### src/rtl/parallel_block_receiver_if.sv
// Dispatcher/core-facing bundle of the per-core block receiver.
// slave: the receiver; master: whatever drives it (dispatcher + core).
interface parallel_block_receiver_if #(
  parameter int WBW         = 16,
  parameter int VDIM        = 4,
  parameter int MAX_PENDING = 4
);
  localparam int CW = $clog2(MAX_PENDING + 1);

  logic                      bofs_rdy;
  logic                      bofs_ack;
  logic [VDIM-1:0][WBW-1:0]  i_bofs;
  logic                      blk_rdy;
  logic                      blk_ack;
  logic [VDIM-1:0][WBW-1:0]  o_bofs;
  logic                      i_blk_fin;
  logic                      blkdone_dval;
  logic [CW-1:0]             o_n_inflight;
  logic                      o_idle;
  logic                      o_err;

  modport slave (
    input  bofs_rdy,
    input  i_bofs,
    input  blk_ack,
    input  i_blk_fin,
    output bofs_ack,
    output blk_rdy,
    output o_bofs,
    output blkdone_dval,
    output o_n_inflight,
    output o_idle,
    output o_err
  );

  modport master (
    output bofs_rdy,
    output i_bofs,
    output blk_ack,
    output i_blk_fin,
    input  bofs_ack,
    input  blk_rdy,
    input  o_bofs,
    input  blkdone_dval,
    input  o_n_inflight,
    input  o_idle,
    input  o_err
  );
endinterface

### src/rtl/parallel_block_receiver.sv
// Per-core block-offset receiver: offset FIFO, in-order issue to the
// core, in-flight credit counter and registered block-done pulse.
module parallel_block_receiver #(
  parameter int WBW         = 16,
  parameter int VDIM        = 4,
  parameter int MAX_PENDING = 4
) (
  input  logic                     i_clk,
  input  logic                     i_rst_n,
  parallel_block_receiver_if.slave bus
);
  localparam int CW = $clog2(MAX_PENDING + 1);
  localparam int PW = (MAX_PENDING > 1) ? $clog2(MAX_PENDING) : 1;
  localparam logic [CW-1:0] MP_CNT = CW'(MAX_PENDING);
  localparam logic [PW-1:0] LAST   = PW'(MAX_PENDING - 1);

  typedef logic [VDIM-1:0][WBW-1:0] ofs_t;

  ofs_t          mem [MAX_PENDING];
  logic [CW-1:0] fifo_cnt;
  logic [PW-1:0] rd_ptr;
  logic [PW-1:0] wr_ptr;
  logic [CW-1:0] n_inflight;
  logic          done_q;
  logic          err_q;

  logic push;
  logic pop;
  logic rdy_out;
  logic fin_ok;
  logic fin_err;
  logic ack_err;

  // Full FIFO refuses a push even if the head leaves this cycle.
  assign push    = bus.bofs_rdy && (fifo_cnt != MP_CNT);
  assign rdy_out = (fifo_cnt != '0) && (n_inflight != MP_CNT);
  assign pop     = bus.blk_ack && rdy_out;
  assign fin_ok  = bus.i_blk_fin && ((n_inflight != '0) || pop);
  assign fin_err = bus.i_blk_fin && !fin_ok;
  assign ack_err = bus.blk_ack && !rdy_out;

  assign bus.bofs_ack     = push;
  assign bus.blk_rdy      = rdy_out;
  assign bus.o_bofs       = mem[rd_ptr];
  assign bus.blkdone_dval = done_q;
  assign bus.o_n_inflight = n_inflight;
  assign bus.o_err        = err_q;
  assign bus.o_idle       = (fifo_cnt == '0) && (n_inflight == '0);

  // Offset storage, written at the write pointer on each accepted push.
  always_ff @(posedge i_clk or negedge i_rst_n) begin
    if (!i_rst_n) begin
      for (int i = 0; i < MAX_PENDING; i++) begin
        mem[i] <= '0;
      end
    end else if (push) begin
      mem[wr_ptr] <= bus.i_bofs;
    end
  end

  // FIFO pointers wrap explicitly so non-power-of-2 depths work.
  always_ff @(posedge i_clk or negedge i_rst_n) begin
    if (!i_rst_n) begin
      wr_ptr   <= '0;
      rd_ptr   <= '0;
      fifo_cnt <= '0;
    end else begin
      if (push) begin
        wr_ptr <= (wr_ptr == LAST) ? '0 : wr_ptr + 1'b1;
      end
      if (pop) begin
        rd_ptr <= (rd_ptr == LAST) ? '0 : rd_ptr + 1'b1;
      end
      unique case (1'b1)
        push && !pop: fifo_cnt <= fifo_cnt + 1'b1;
        pop && !push: fifo_cnt <= fifo_cnt - 1'b1;
        default:      fifo_cnt <= fifo_cnt;
      endcase
    end
  end

  // In-flight credit count: issue adds one, accepted finish removes one.
  always_ff @(posedge i_clk or negedge i_rst_n) begin
    if (!i_rst_n) begin
      n_inflight <= '0;
    end else begin
      unique case (1'b1)
        pop && !fin_ok: n_inflight <= n_inflight + 1'b1;
        fin_ok && !pop: n_inflight <= n_inflight - 1'b1;
        default:        n_inflight <= n_inflight;
      endcase
    end
  end

  // Done pulse follows each accepted finish; protocol errors are sticky.
  always_ff @(posedge i_clk or negedge i_rst_n) begin
    if (!i_rst_n) begin
      done_q <= 1'b0;
      err_q  <= 1'b0;
    end else begin
      done_q <= fin_ok;
      err_q  <= err_q || fin_err || ack_err;
    end
  end
endmodule

### src/flat_wrapper.sv
// flat-port wrapper written by rule: the top's interface ports become plain ports
module parallel_block_receiver_flat 
#(
  parameter int WBW         = 16,
  parameter int VDIM        = 4,
  parameter int MAX_PENDING = 4
)
  (i_clk, i_rst_n, bus_bofs_rdy, bus_i_bofs, bus_blk_ack, bus_i_blk_fin, bus_bofs_ack, bus_blk_rdy, bus_o_bofs, bus_blkdone_dval, bus_o_n_inflight, bus_o_idle, bus_o_err);
  parallel_block_receiver_if #(.WBW(WBW), .VDIM(VDIM), .MAX_PENDING(MAX_PENDING)) bus_i ();
  input  logic i_clk;
  input  logic i_rst_n;
  input wire logic [$bits(bus_i.bofs_rdy)-1:0] bus_bofs_rdy;
  input wire logic [$bits(bus_i.i_bofs)-1:0] bus_i_bofs;
  input wire logic [$bits(bus_i.blk_ack)-1:0] bus_blk_ack;
  input wire logic [$bits(bus_i.i_blk_fin)-1:0] bus_i_blk_fin;
  output wire logic [$bits(bus_i.bofs_ack)-1:0] bus_bofs_ack;
  output wire logic [$bits(bus_i.blk_rdy)-1:0] bus_blk_rdy;
  output wire logic [$bits(bus_i.o_bofs)-1:0] bus_o_bofs;
  output wire logic [$bits(bus_i.blkdone_dval)-1:0] bus_blkdone_dval;
  output wire logic [$bits(bus_i.o_n_inflight)-1:0] bus_o_n_inflight;
  output wire logic [$bits(bus_i.o_idle)-1:0] bus_o_idle;
  output wire logic [$bits(bus_i.o_err)-1:0] bus_o_err;
  assign bus_i.bofs_rdy = bus_bofs_rdy;
  assign bus_i.i_bofs = bus_i_bofs;
  assign bus_i.blk_ack = bus_blk_ack;
  assign bus_i.i_blk_fin = bus_i_blk_fin;
  assign bus_bofs_ack = bus_i.bofs_ack;
  assign bus_blk_rdy = bus_i.blk_rdy;
  assign bus_o_bofs = bus_i.o_bofs;
  assign bus_blkdone_dval = bus_i.blkdone_dval;
  assign bus_o_n_inflight = bus_i.o_n_inflight;
  assign bus_o_idle = bus_i.o_idle;
  assign bus_o_err = bus_i.o_err;
  parallel_block_receiver #(.WBW(WBW), .VDIM(VDIM), .MAX_PENDING(MAX_PENDING)) u_core (.i_clk(i_clk), .i_rst_n(i_rst_n), .bus(bus_i));
endmodule
### config.mk
export PLATFORM = ihp-sg13g2
export DESIGN_NAME = parallel_block_receiver_flat
export DESIGN_NICKNAME = d
export VERILOG_FILES = /design/src/rtl/parallel_block_receiver_if.sv /design/src/rtl/parallel_block_receiver.sv /design/src/flat_wrapper.sv
export SDC_FILE = /design/constraint.sdc
export NUM_CORES = 1
export LEC_CHECK = 0
export BUFFER_PORTS_ARGS = -buffer_cell sg13g2_buf_2
export CAP_MARGIN = 20
export CORE_UTILIZATION = 52
export CTS_CLUSTER_DIAMETER = 40
export DETAILED_ROUTE_END_ITERATION = 8
export HOLD_SLACK_MARGIN = 0.15
export PLACE_DENSITY_LB_ADDON = 0.1
export SLEW_MARGIN = 20
export SYNTH_ARGS = -nofsm -noshare
export SYNTH_HDL_FRONTEND = slang
export SYNTH_SLANG_ARGS = --single-unit
### constraint.sdc
create_clock -name i_clk -period 1.1 [get_ports i_clk]
set_input_delay 0.22 -clock i_clk [delete_from_list [all_inputs] [get_ports i_clk]]
set_output_delay 0.22 -clock i_clk [all_outputs]
set_load 0.05 [all_outputs]
==> results of run 1 <==
[worst paths after layout]
| check | start | endpoint | slack (ps) |
|---|---|---|---|
| max | u_core.rd_ptr[0] | bus_o_bofs[31] | -270 |
| min | i_rst_n | u_core.mem[223] | 180 |
| max reg2reg | u_core.fifo_cnt[2] | u_core.mem[155] | -120 |
| min reg2reg | u_core.bus.o_err | u_core.bus.o_err | 300 |
| max in group asynchronous | i_rst_n | u_core.mem[148] | 380 |
| min in group i_clk | bus_bofs_rdy | u_core.fifo_cnt[2] | 300 |
[registers in the layout, indices dropped and copies added (netlist names)]
name	flops
u_core.rd_ptr	2
u_core.bus.o_err	1
u_core.wr_ptr	2
u_core.mem	256
u_core.bus.o_n_inflight	3
u_core.fifo_cnt	3
u_core.bus.blkdone_dval	1
[logic make-up after synthesis]
| logic type | count (synthesis) | synth area share, % |
|---|---|---|
| AOI/OAI and AO/OA | 19 | 0.9352 |
| xor gates and xnor gates | 6 | 0.4010 |
| buffers and inverters | 59 | 4.085 |
| and+or+nand+nor | 32 | 1.353 |
| DFF | 268 | 60.45 |
| muxes | 322 | 32.78 |
[cells in the mapped netlist]
cell / count
sg13g2_nand2_1: 6
sg13g2_nor2_1: 7
sg13g2_inv_1: 6
sg13g2_mux4_1: 64
sg13g2_a21oi_1: 6
sg13g2_nand3_1: 2
sg13g2_buf_4: 4
sg13g2_buf_1: 14
sg13g2_nand4_1: 1
sg13g2_nor2_2: 1
sg13g2_and4_1: 1
sg13g2_nor3_1: 3
sg13g2_o21ai_1: 5
sg13g2_xnor2_1: 5
sg13g2_a21o_1: 3
sg13g2_nand3b_1: 2
sg13g2_a22oi_1: 2
sg13g2_and3_1: 2
sg13g2_a221oi_1: 2
sg13g2_or2_1: 1
sg13g2_or3_1: 1
sg13g2_a21oi_2: 1
sg13g2_dfrbpq_1: 268
sg13g2_nor2b_1: 1
sg13g2_and2_1: 4
sg13g2_buf_2: 9
sg13g2_mux2_1: 258
sg13g2_buf_8: 26
sg13g2_xor2_1: 1
[cell type report]
type	instances	area (µm²)	share of cell area (%)
clock buffers	73	2859	9.379
multi-input cells	379	7729	25.35
flip-flops and latches	268	13140	43.10
inverters	6	32.66	0.1071
clock inverters	23	183.3	0.6010
repair buffers	379	6543	21.46
[worst max-delay path, cell delays in order (launching register included)]
cell and delay [ps]:
sg13g2_dfrbpq_2 220, sg13g2_buf_4 140, sg13g2_buf_8 110, sg13g2_mux4_1 240, sg13g2_buf_4 120
[per-stage QoR]
step / instance area (µm²) / std cells / util [%]
after detailed placement: 24100 / 938 / 58.96
after CTS: 29250 / 1112 / 71.57
after floorplan: 21870 / 706 / -
after global routing: 30490 / 1128 / 74.60
final: 30490 / 1128 / 74.60
after global placement: 24080 / 935 / 58.91
[report_power, final]
| group | total [mW] | switching (mW) | internal, mW |
|---|---|---|---|
| Combinational | 20.7 | 9.03 | 11.6 |
| Clock | 11.9 | 3.57 | 8.35 |
| Sequential | 21.8 | 1.81 | 20.0 |
[routing by layer]
layer | vias to the layer above | share of wire, % | global-route usage [%]
Metal3 | 66 | 44 | 14.81
Metal1 | 3740 | - | -
Metal2 | 3559 | 55 | 23.28
Metal4 | 0 | 0.98 | 0
Metal5 | - | 0 | 0
[repair_timing]
action	4_1_cts	5_1_grt
hold endpoints to repair	257	0
pin swaps	10	9
hold buffers	66	0
endpoints found under the setup margin	146	321
resized for setup	131	78
setup buffers	13	17
==> qor.csv, run 1 <==
stage;metric;value;unit
critical_path;worst-endpoint-required;880;ps
synthesis;yosysWarnings;1;
detailed_routing;detail_route.iter0.violations;304;
sta;final_min_period_over_clock_period;124.7;%
synthesis;avgSynthCellArea;30.77;µm²
synthesis;syn-instance-count;706;
global_route;grt_max_degree;9;
detailed_routing;drc;0;
global_route;grt_first_pass_wirelength;62.73;mm
final_layout;drive_gt1_share;32.09;%
critical_path;worst-endpoint-arrival;1150;ps
sta;fanout_violations;0;
detailed_routing;drt_pass1_iterations;4;
final_layout;layout-area-overhead-vs-synth;40.37;%
global_route;number_of_antenna_violations_at_the_first_check_in_global_routing;0;
clock_tree;source_to_sink_clock_delay_at_the_later_pin_of_the_worst_skew_pair;310;ps
detailed_routing;postRouteAntennaNets;0;
final_layout;fillCellCount;1409;
power_and_ir_drop;power.density_cell_area;1783;mW/mm²
sta;timing.final.crit_period;1371;ps
sta;drv_slew;0;
sta;grt_setup_unrepaired;true;
global_route;first_global_vias;8386;
detailed_routing;viasPerCell;6.529;
final_layout;total_number_of_nets_in_the_final_design;1160;
power_and_ir_drop;power;54.35;mW
sta;whs;184.6;ps
sta;fin_hold_viols;0;
detailed_routing;avg_wl_per_cell;36.76;µm
global_route;grt.overflow.total;0;
sta;fin_setup_tns;-29550;ps
detailed_routing;wl_metal3;18.16;mm
placement;buffer_ports.inserted;140;
job;cap_viol_max_count;0;
floorplanning;initial_core_util;53.15;%
synthesis;postSynthNetCount;775;
critical_path;setup.worst_path.class;reg2out;
floorplanning;well_tap_count;0;
placement;place.gp.congestion;0.5401;
placement;dp_worst_setup_slack;-115.4;ps
clock_tree;clk_pin_slew_worst_paths;30;ps
detailed_routing;route.final.wire_length;41.46;mm
synthesis;netlist_top_cells_area;sg13g2_dfrbpq_1, sg13g2_mux2_1, sg13g2_mux4_1;
synthesis;synth_area_leader_cell;sg13g2_dfrbpq_1;
synthesis;ys_seq_elements;268;
synthesis;netlist_area;0.02172;mm²
final_layout;antenna_cell_count;0;
detailed_routing;metal4_wire_len;407;µm
floorplanning;floorplan.core_area;0.04087;mm²
global_route;grtUsageTotal;9.303;%
min_path;hold_path_class;in2async;
sta;final_critical_path_setup_slack;-271.5;ps
floorplanning;io_pins;141;
detailed_routing;wirelength_metal2;22.90;mm
final_layout;final_common_cell;sg13g2_dfrbpq_1;
sta;clock.fmax;729.1;MHz
floorplanning;floorplan.rows;53;
clock_tree;tritoncts;done;
placement;place_hpwl;29.32;mm
critical_path;cp_max_fo;7;
detailed_routing;vias;7365;
floorplanning;die_width;239.4;µm
clock_tree;cts_buffers;57;
run_status;status;finished, violations left;
clock_tree;cts_sinks;268;
power_and_ir_drop;cellLeakagePower;1024;nW
synthesis;seq_area_frac_synth;60.45;%
critical_path;r2r_cells;8;
run_status;violations;negative setup slack;
floorplanning;die_height;239.4;µm
sta;skew;7.967;ps
synthesis;netlist.area_leader.share;60.45;%
synthesis;synth_cell_types;29;
floorplanning;die-area;0.05730;mm²
clock_tree;clock-root-buffer;sg13g2_buf_8;
clock_tree;htreeDepth;3;
power_and_ir_drop;vdd_drop_max;0.03217;V
critical_path;end_kind;output port;
sta;actual_slew_at_the_worst_max_slew_pin;270.7;ps
critical_path;start_kind;flop;
sta;setup_viol;305;
sta;slew_headroom;89.20;%
clock_tree;ctsLongestPathBuffers;3;
final_layout;layout_common_cells;sg13g2_dfrbpq_1, sg13g2_mux2_1, sg13g2_buf_16, sg13g2_buf_2, sg13g2_dlygate4sd3_1;
(Power assumes the default switching activity.)
==> inputs of run 2 (changes only) <==
ABC_AREA = 1   (was unset)
CORE_UTILIZATION = 53   (was 52)
==> qor.csv, run 2 <==
stage;metric;value;unit
detailed_routing;viasPerCell;6.680;
floorplanning;initial_core_util;53.58;%
floorplanning;floorplan.rows;54;
sta;final_min_period_over_clock_period;139.9;%
synthesis;avgSynthCellArea;16.89;µm²
detailed_routing;vias;12330;
synthesis;synth_cell_types;22;
clock_tree;cts_buffers;60;
final_layout;layout_common_cells;sg13g2_nand2_1, sg13g2_o21ai_1, sg13g2_dfrbpq_1, sg13g2_buf_16, sg13g2_buf_8;
clock_tree;clk_pin_slew_worst_paths;30;ps
sta;setup_viol;331;
synthesis;most_repeated_cell_in_the_gate_level_netlist_after_synthesis;sg13g2_nand2_1;
critical_path;setup.worst_path.start;u_core.rd_ptr[0];
critical_path;crit_path_cell_trace;buf_8, buf_16, buf_16, buf_2, a21oi_2, a22oi_1, buf_8;
placement;buffer_ports.inserted;140;
critical_path;start_kind;flop;
clock_tree;htreeDepth;3;
final_layout;layout-area-overhead-vs-synth;65.30;%
detailed_routing;avg_wl_per_cell;33.81;µm
global_route;first_global_vias;11450;
min_path;hold_path_class;in2reg;
clock_tree;source_to_sink_clock_delay_at_the_later_pin_of_the_worst_skew_pair;330;ps
synthesis;yosysWarnings;1;
sta;slew_headroom;89.51;%
synthesis;netlist_area;0.02242;mm²
final_layout;total_number_of_nets_in_the_final_design;1871;
power_and_ir_drop;cellLeakagePower;843.3;nW
floorplanning;die-area;0.05791;mm²
synthesis;postSynthNetCount;1396;
run_status;violations;negative setup slack;
critical_path;cpPeakStageDelay;220;ps
run_status;status;finished, violations left;
power_and_ir_drop;power;62.32;mW
final_layout;fillCellCount;1000;
critical_path;worst-endpoint-arrival;1320;ps
synthesis;netlist.area_leader.share;58.58;%
final_layout;area_used_by_multi_input_combinational_logic;0.008207;mm²
final_layout;final_common_cell;sg13g2_nand2_1;
synthesis;seq_area_frac_synth;58.58;%
detailed_routing;detail_route.iter0.violations;1056;
clock_tree;ctsLongestPathBuffers;3;
sta;drv_slew;0;
synthesis;synth_area_leader_cell;sg13g2_dfrbpq_1;
clock_tree;cts_sinks;268;
floorplanning;well_tap_count;0;
placement;placed_instance_count;1617;
global_route;grtUsageTotal;11.43;%
final_layout;largest_register;u_core.mem;
floorplanning;die_width;240.7;µm
critical_path;worst-endpoint-required;880;ps
sta;fanout_violations;0;
sta;grt_setup_unrepaired;true;
power_and_ir_drop;power.density_cell_area;1682;mW/mm²
final_layout;final_cells;1845;
final_layout;largest_reg_flops;256;
detailed_routing;drc;0;
clock_tree;tritoncts;done;
critical_path;rr_startpoint;u_core.fifo_cnt[1];
critical_path;cp_max_fo;8;
sta;final_critical_path_setup_slack;-438.4;ps
clock_tree;clock-root-buffer;sg13g2_buf_8;
detailed_routing;postRouteAntennaNets;0;
job;cap_viol_max_count;0;
sta;fin_hold_viols;0;
synthesis;netlist_top_cells_area;sg13g2_dfrbpq_1, sg13g2_nand2_1, sg13g2_o21ai_1;
sta;timing.final.crit_period;1538;ps
synthesis;ys_seq_elements;268;
final_layout;sequential_cell_area;0.01314;mm²
synthesis;synth_common_cells;sg13g2_nand2_1, sg13g2_dfrbpq_1, sg13g2_o21ai_1, sg13g2_a21oi_1, sg13g2_inv_1;
global_route;grt_max_degree;9;
sta;skew;9.110;ps
detailed_routing;drt_pass1_iterations;5;
power_and_ir_drop;vdd_drop_max;0.03018;V
placement;place_hpwl;32.81;mm
detailed_routing;route.final.wire_length;62.37;mm
sta;actual_slew_at_the_worst_max_slew_pin;263.0;ps
synthesis;syn-instance-count;1327;
floorplanning;die_height;240.7;µm
final_layout;antenna_cell_count;0;
final_layout;drive_gt1_share;36.86;%
critical_path;end_kind;output port;
global_route;number_of_antenna_violations_at_the_first_check_in_global_routing;0;
sta;clock.fmax;650.0;MHz
critical_path;critical-path-slowest-cell;sg13g2_dfrbpq_2;
placement;place.gp.congestion;0.4983;
critical_path;setup.worst_path.class;reg2out;
synthesis;synth_top_flop_cell;sg13g2_dfrbpq_1;
global_route;grt_first_pass_wirelength;79.14;mm
min_path;timing.hold.worst.start;bus_i_bofs[48];
floorplanning;floorplan.core_area;0.04184;mm²
floorplanning;io_pins;141;
global_route;grt.overflow.total;0;
-- run 2: cell types whose count changed after synthesis, moves of 4 or more --
cell,change
sg13g2_a21oi_1,+123
sg13g2_a22oi_1,+62
sg13g2_buf_1,+29
sg13g2_buf_2,-4
sg13g2_buf_4,+22
sg13g2_buf_8,+4
sg13g2_inv_1,+68
sg13g2_mux2_1,-258
sg13g2_mux4_1,-64
sg13g2_nand2_1,+390
sg13g2_nand3_1,+4
sg13g2_o21ai_1,+257
-- run 2: power by group --
part / switching [mW] / total (mW) / internal (mW)
Combinational: 12.9 / 27.2 / 14.3
Sequential: 2.14 / 21.5 / 19.4
Clock: 3.98 / 13.6 / 9.62
Total: 19.0 / 62.3 / 43.3
-- run 2: path summary, 6_finish.rpt --
path	depth (start not counted)	slack, ps	to
max	7	-440	bus_o_bofs[37]
min	3	170	u_core.mem[176]
max reg2reg	9	-260	u_core.fifo_cnt[2]
min reg2reg	1	280	u_core.bus.o_err
max in group asynchronous	5	310	u_core.mem[247]
min in group asynchronous	2	290	u_core.bus.o_n_inflight[2]
-- run 2: cell families after synthesis --
group                     count (synthesis)  synth area share (%)
AOI/OAI and AO/OA                       457                 19.04
xor gates and xnor gates                  8                0.5181
buffers and inverters                   179                 8.265
DFF                                     268                 58.58
and+or+nand+nor                         415                 13.60
-- run 2: area by class of cell --
| type | count | area share (%) |
|---|---|---|
| flip-flops and latches | 268 | 35.46 |
| repair buffers | 517 | 31.78 |
| multi-input cells | 880 | 22.15 |
| clock buffers | 80 | 8.912 |
| inverters | 75 | 1.205 |
| clock inverters | 25 | 0.4897 |
-- run 2: critical path, delay by kind of cell (launching register included) --
kind | cells | cell delay (ps)
buffers and inverters | 5 | 470
AOI/OAI and AO/OA | 2 | 280
DFF | 1 | 220
-- run 2: timing repair --
action                                 in CTS  in global routing
hold buffers                               61                  1
setup endpoints to repair                 224                334
cloned                                      0                  0
setup buffers                              50                 25
endpoints found under the hold margin     226                  3
resized for setup                         392                336
pin swaps                                  79                 90
-- run 2: through the flow --
stage                     util (%)  hold WS [ps]  TNS (ps)  worst slack, ps  instance area (µm²)
after global routing         88.56         147.7    -75430           -493.8                37050
after global placement       60.73         272.1     -1201           -71.23                25410
after detailed placement     60.77         278.6     -5796           -215.4                25420
after CTS                    80.78         153.3    -22490           -365.7                33800
final                        88.56         166.4    -51360           -438.4                37050
after floorplan                  -         266.8         0            2.936                22640
-- run 2: metal layers --
layer	GRT usage (%)	wire (µm)	part of all wire [%]
Metal5	0	99	0.16
Metal4	0.1813	4347	7.0
Metal3	17.18	24040	39
Metal2	29.68	33880	54
==> inputs of run 3 (changes only) <==
GPL_TIMING_DRIVEN = 0   (was unset)
RECOVER_POWER = 25   (was unset)
==> qor.csv, run 3 (same netlist as run 2, synthesis figures left out) <==
stage;metric;value;unit
run_status;status;finished, violations left;
run_status;violations;negative setup slack;
power_and_ir_drop;reported_net_switching_power;21.44;mW
clock_tree;htreeDepth;3;
critical_path;cp_max_fo;8;
sta;skew;13.15;ps
global_route;metal2_usage;37.43;%
detailed_routing;drt_pass1_iterations;5;
detailed_routing;route.final.wire_length;81.41;mm
sta;final_critical_path_setup_slack;-515.9;ps
critical_path;worst-endpoint-required;880;ps
critical_path;setup.worst_path.class;reg2out;
final_layout;layout-area-overhead-vs-synth;70.16;%
sta;actual_slew_at_the_worst_max_slew_pin;307.7;ps
critical_path;crit_path_cell_trace;inv_2, buf_8, buf_16, buf_8, buf_8, a21oi_1, a22oi_1, buf_8;
floorplanning;floorplan.rows;54;
global_route;number_of_antenna_violations_at_the_first_check_in_global_routing;0;
detailed_routing;viasPerCell;7.432;
critical_path;start_kind;flop;
global_route;grt_max_degree;9;
global_route;grtUsageTotal;14.73;%
power_and_ir_drop;power.density_cell_area;1720;mW/mm²
critical_path;cpPeakStageDelay;220;ps
critical_path;worst-endpoint-arrival;1400;ps
critical_path;end_kind;output port;
sta;whs;278.6;ps
clock_tree;cts_buffers;59;
final_layout;area_used_by_multi_input_combinational_logic;0.008375;mm²
power_and_ir_drop;comb_power_share;46.4;%
final_layout;antenna_cell_count;0;
power_and_ir_drop;cellLeakagePower;826.8;nW
floorplanning;die-area;0.05791;mm²
final_layout;largest_register;u_core.mem;
sta;slew_headroom;87.73;%
global_route;grt.overflow.total;0;
power_and_ir_drop;swShare;32.67;%
clock_tree;ctsLongestPathBuffers;3;
placement;placed_cell_area;0.02496;mm²
final_layout;drive_gt1_share;40.54;%
power_and_ir_drop;internal_power;44.18;mW
power_and_ir_drop;power;65.62;mW
critical_path;critical-path-slowest-cell;sg13g2_dfrbpq_1;
clock_tree;cts_sinks;268;
global_route;gr-usage-metal3;22.01;%
critical_path;cell_seen_most_often_among_critical_path_stages;sg13g2_buf_8;
final_layout;largest_reg_flops;256;
sta;final_min_period_over_clock_period;146.9;%
clock_tree;tritoncts;done;
clock_tree;clock-root-buffer;sg13g2_buf_8;
detailed_routing;avg_wl_per_cell;43.49;µm
detailed_routing;vias;13910;
min_path;hold_path_class;in2reg;
floorplanning;well_tap_count;0;
final_layout;sequential_cell_area;0.01314;mm²
final_layout;finish.instance_area;0.03814;mm²
global_route;grt_first_pass_wirelength;96.94;mm
global_route;grt.busiest_layer;Metal2;
clock_tree;source_to_sink_clock_delay_at_the_later_pin_of_the_worst_skew_pair;350;ps
sta;timing.final.crit_period;1616;ps
power_and_ir_drop;clock_power_share;20.5;%
sta;setup_viol;378;
placement;place.gp.congestion;0.5103;
final_layout;final_cells;1872;
power_and_ir_drop;vdd_drop_max;0.01976;V
global_route;global_route.usage.metal4;1.261;%
detailed_routing;detail_route.iter0.violations;1660;
sta;clock.fmax;618.9;MHz
final_layout;finalCoreUtilization;91.17;%
sta;drv_slew;0;
placement;placed_instance_count;1611;
final_layout;total_number_of_nets_in_the_final_design;1898;
placement;place_hpwl;40.67;mm
sta;fanout_violations;0;
floorplanning;io_pins;141;
detailed_routing;postRouteAntennaNets;0;
sta;fin_hold_viols;0;
global_route;first_global_vias;12470;
detailed_routing;drc;0;
floorplanning;die_height;240.7;µm
final_layout;layout_common_cells;sg13g2_o21ai_1, sg13g2_dfrbpq_1, sg13g2_buf_16, sg13g2_nand2_1, sg13g2_nand2_2;
placement;buffer_ports.inserted;140;
floorplanning;floorplan.core_area;0.04184;mm²
final_layout;fillCellCount;802;
clock_tree;clk_pin_slew_worst_paths;30;ps
sta;grt_setup_unrepaired;true;
floorplanning;die_width;240.7;µm
job;cap_viol_max_count;0;
power_and_ir_drop;share_seq_of_total_power;33.1;%
floorplanning;initial_core_util;53.58;%
## run 3: metrics by stage
step / setup TNS, ps / setup WS (ps)
after floorplan: 0 / 2.936
after global placement: -735340 / -2693
after detailed placement: -243800 / -747.5
after CTS: -50080 / -437.8
after global routing: -117380 / -624.1
final: -86340 / -515.9
## run 3: layer usage
| metal | share of wire [%] | wire length, µm |
|---|---|---|
| Metal2 | 48 | 39000 |
| Metal3 | 40 | 32190 |
| Metal4 | 12 | 9988 |
| Metal5 | 0.28 | 230 |
## run 3: power by group through the flow
stage          sequential [mW]  combinational, mW  clock, mW
6_report                  21.7               30.4       13.5
5_1_grt                   21.9               31.6       13.7
4_1_cts                   20.8               24.4       13.0
3_5_place_dp              20.8               16.0          0
3_3_place_gp              20.9               15.0          0
2_1_floorplan             20.5               10.5          0
## run 3: worst paths after layout
check | start | endpoint | slack [ps] | cells past startpoint
setup reg to reg | u_core.fifo_cnt[0] | u_core.mem[17] | -330 | 11
hold / removal | bus_bofs_rdy | u_core.wr_ptr[0] | 280 | 4
min in group asynchronous | i_rst_n | u_core.mem[99] | 400 | 3
setup / recovery | u_core.rd_ptr[1] | bus_o_bofs[53] | -520 | 8
hold reg to reg | u_core.mem[185] | u_core.mem[185] | 290 | 2
max in group asynchronous | i_rst_n | u_core.mem[149] | -130 | 6
## run 3: critical path: cells and delay by family, from the launching register on
| kind | cells | cell delay (ps) |
|---|---|---|
| flops | 1 | 220 |
| compound gates | 2 | 270 |
| buf+inv | 6 | 550 |
## run 3: what timing repair did
| item | CTS | global route |
|---|---|---|
| hold endpoints to repair | 254 | 0 |
| pin swaps | 57 | 84 |
| resized for setup | 570 | 431 |
| setup buffers | 39 | 65 |
| setup endpoints to repair | 399 | 409 |
| hold buffers | 66 | 0 |
## run 3: area by class of cell
| class | count | share of cell area, % |
|---|---|---|
| Sequential cell | 268 | 34.45 |
| Buffer | 94 | 8.234 |
| Inverter | 75 | 1.104 |
| Clock inverter | 25 | 0.5042 |
| Clock buffer | 79 | 8.310 |
| Timing Repair Buffer | 451 | 25.44 |
| Multi-Input combinational cell | 880 | 21.96 |
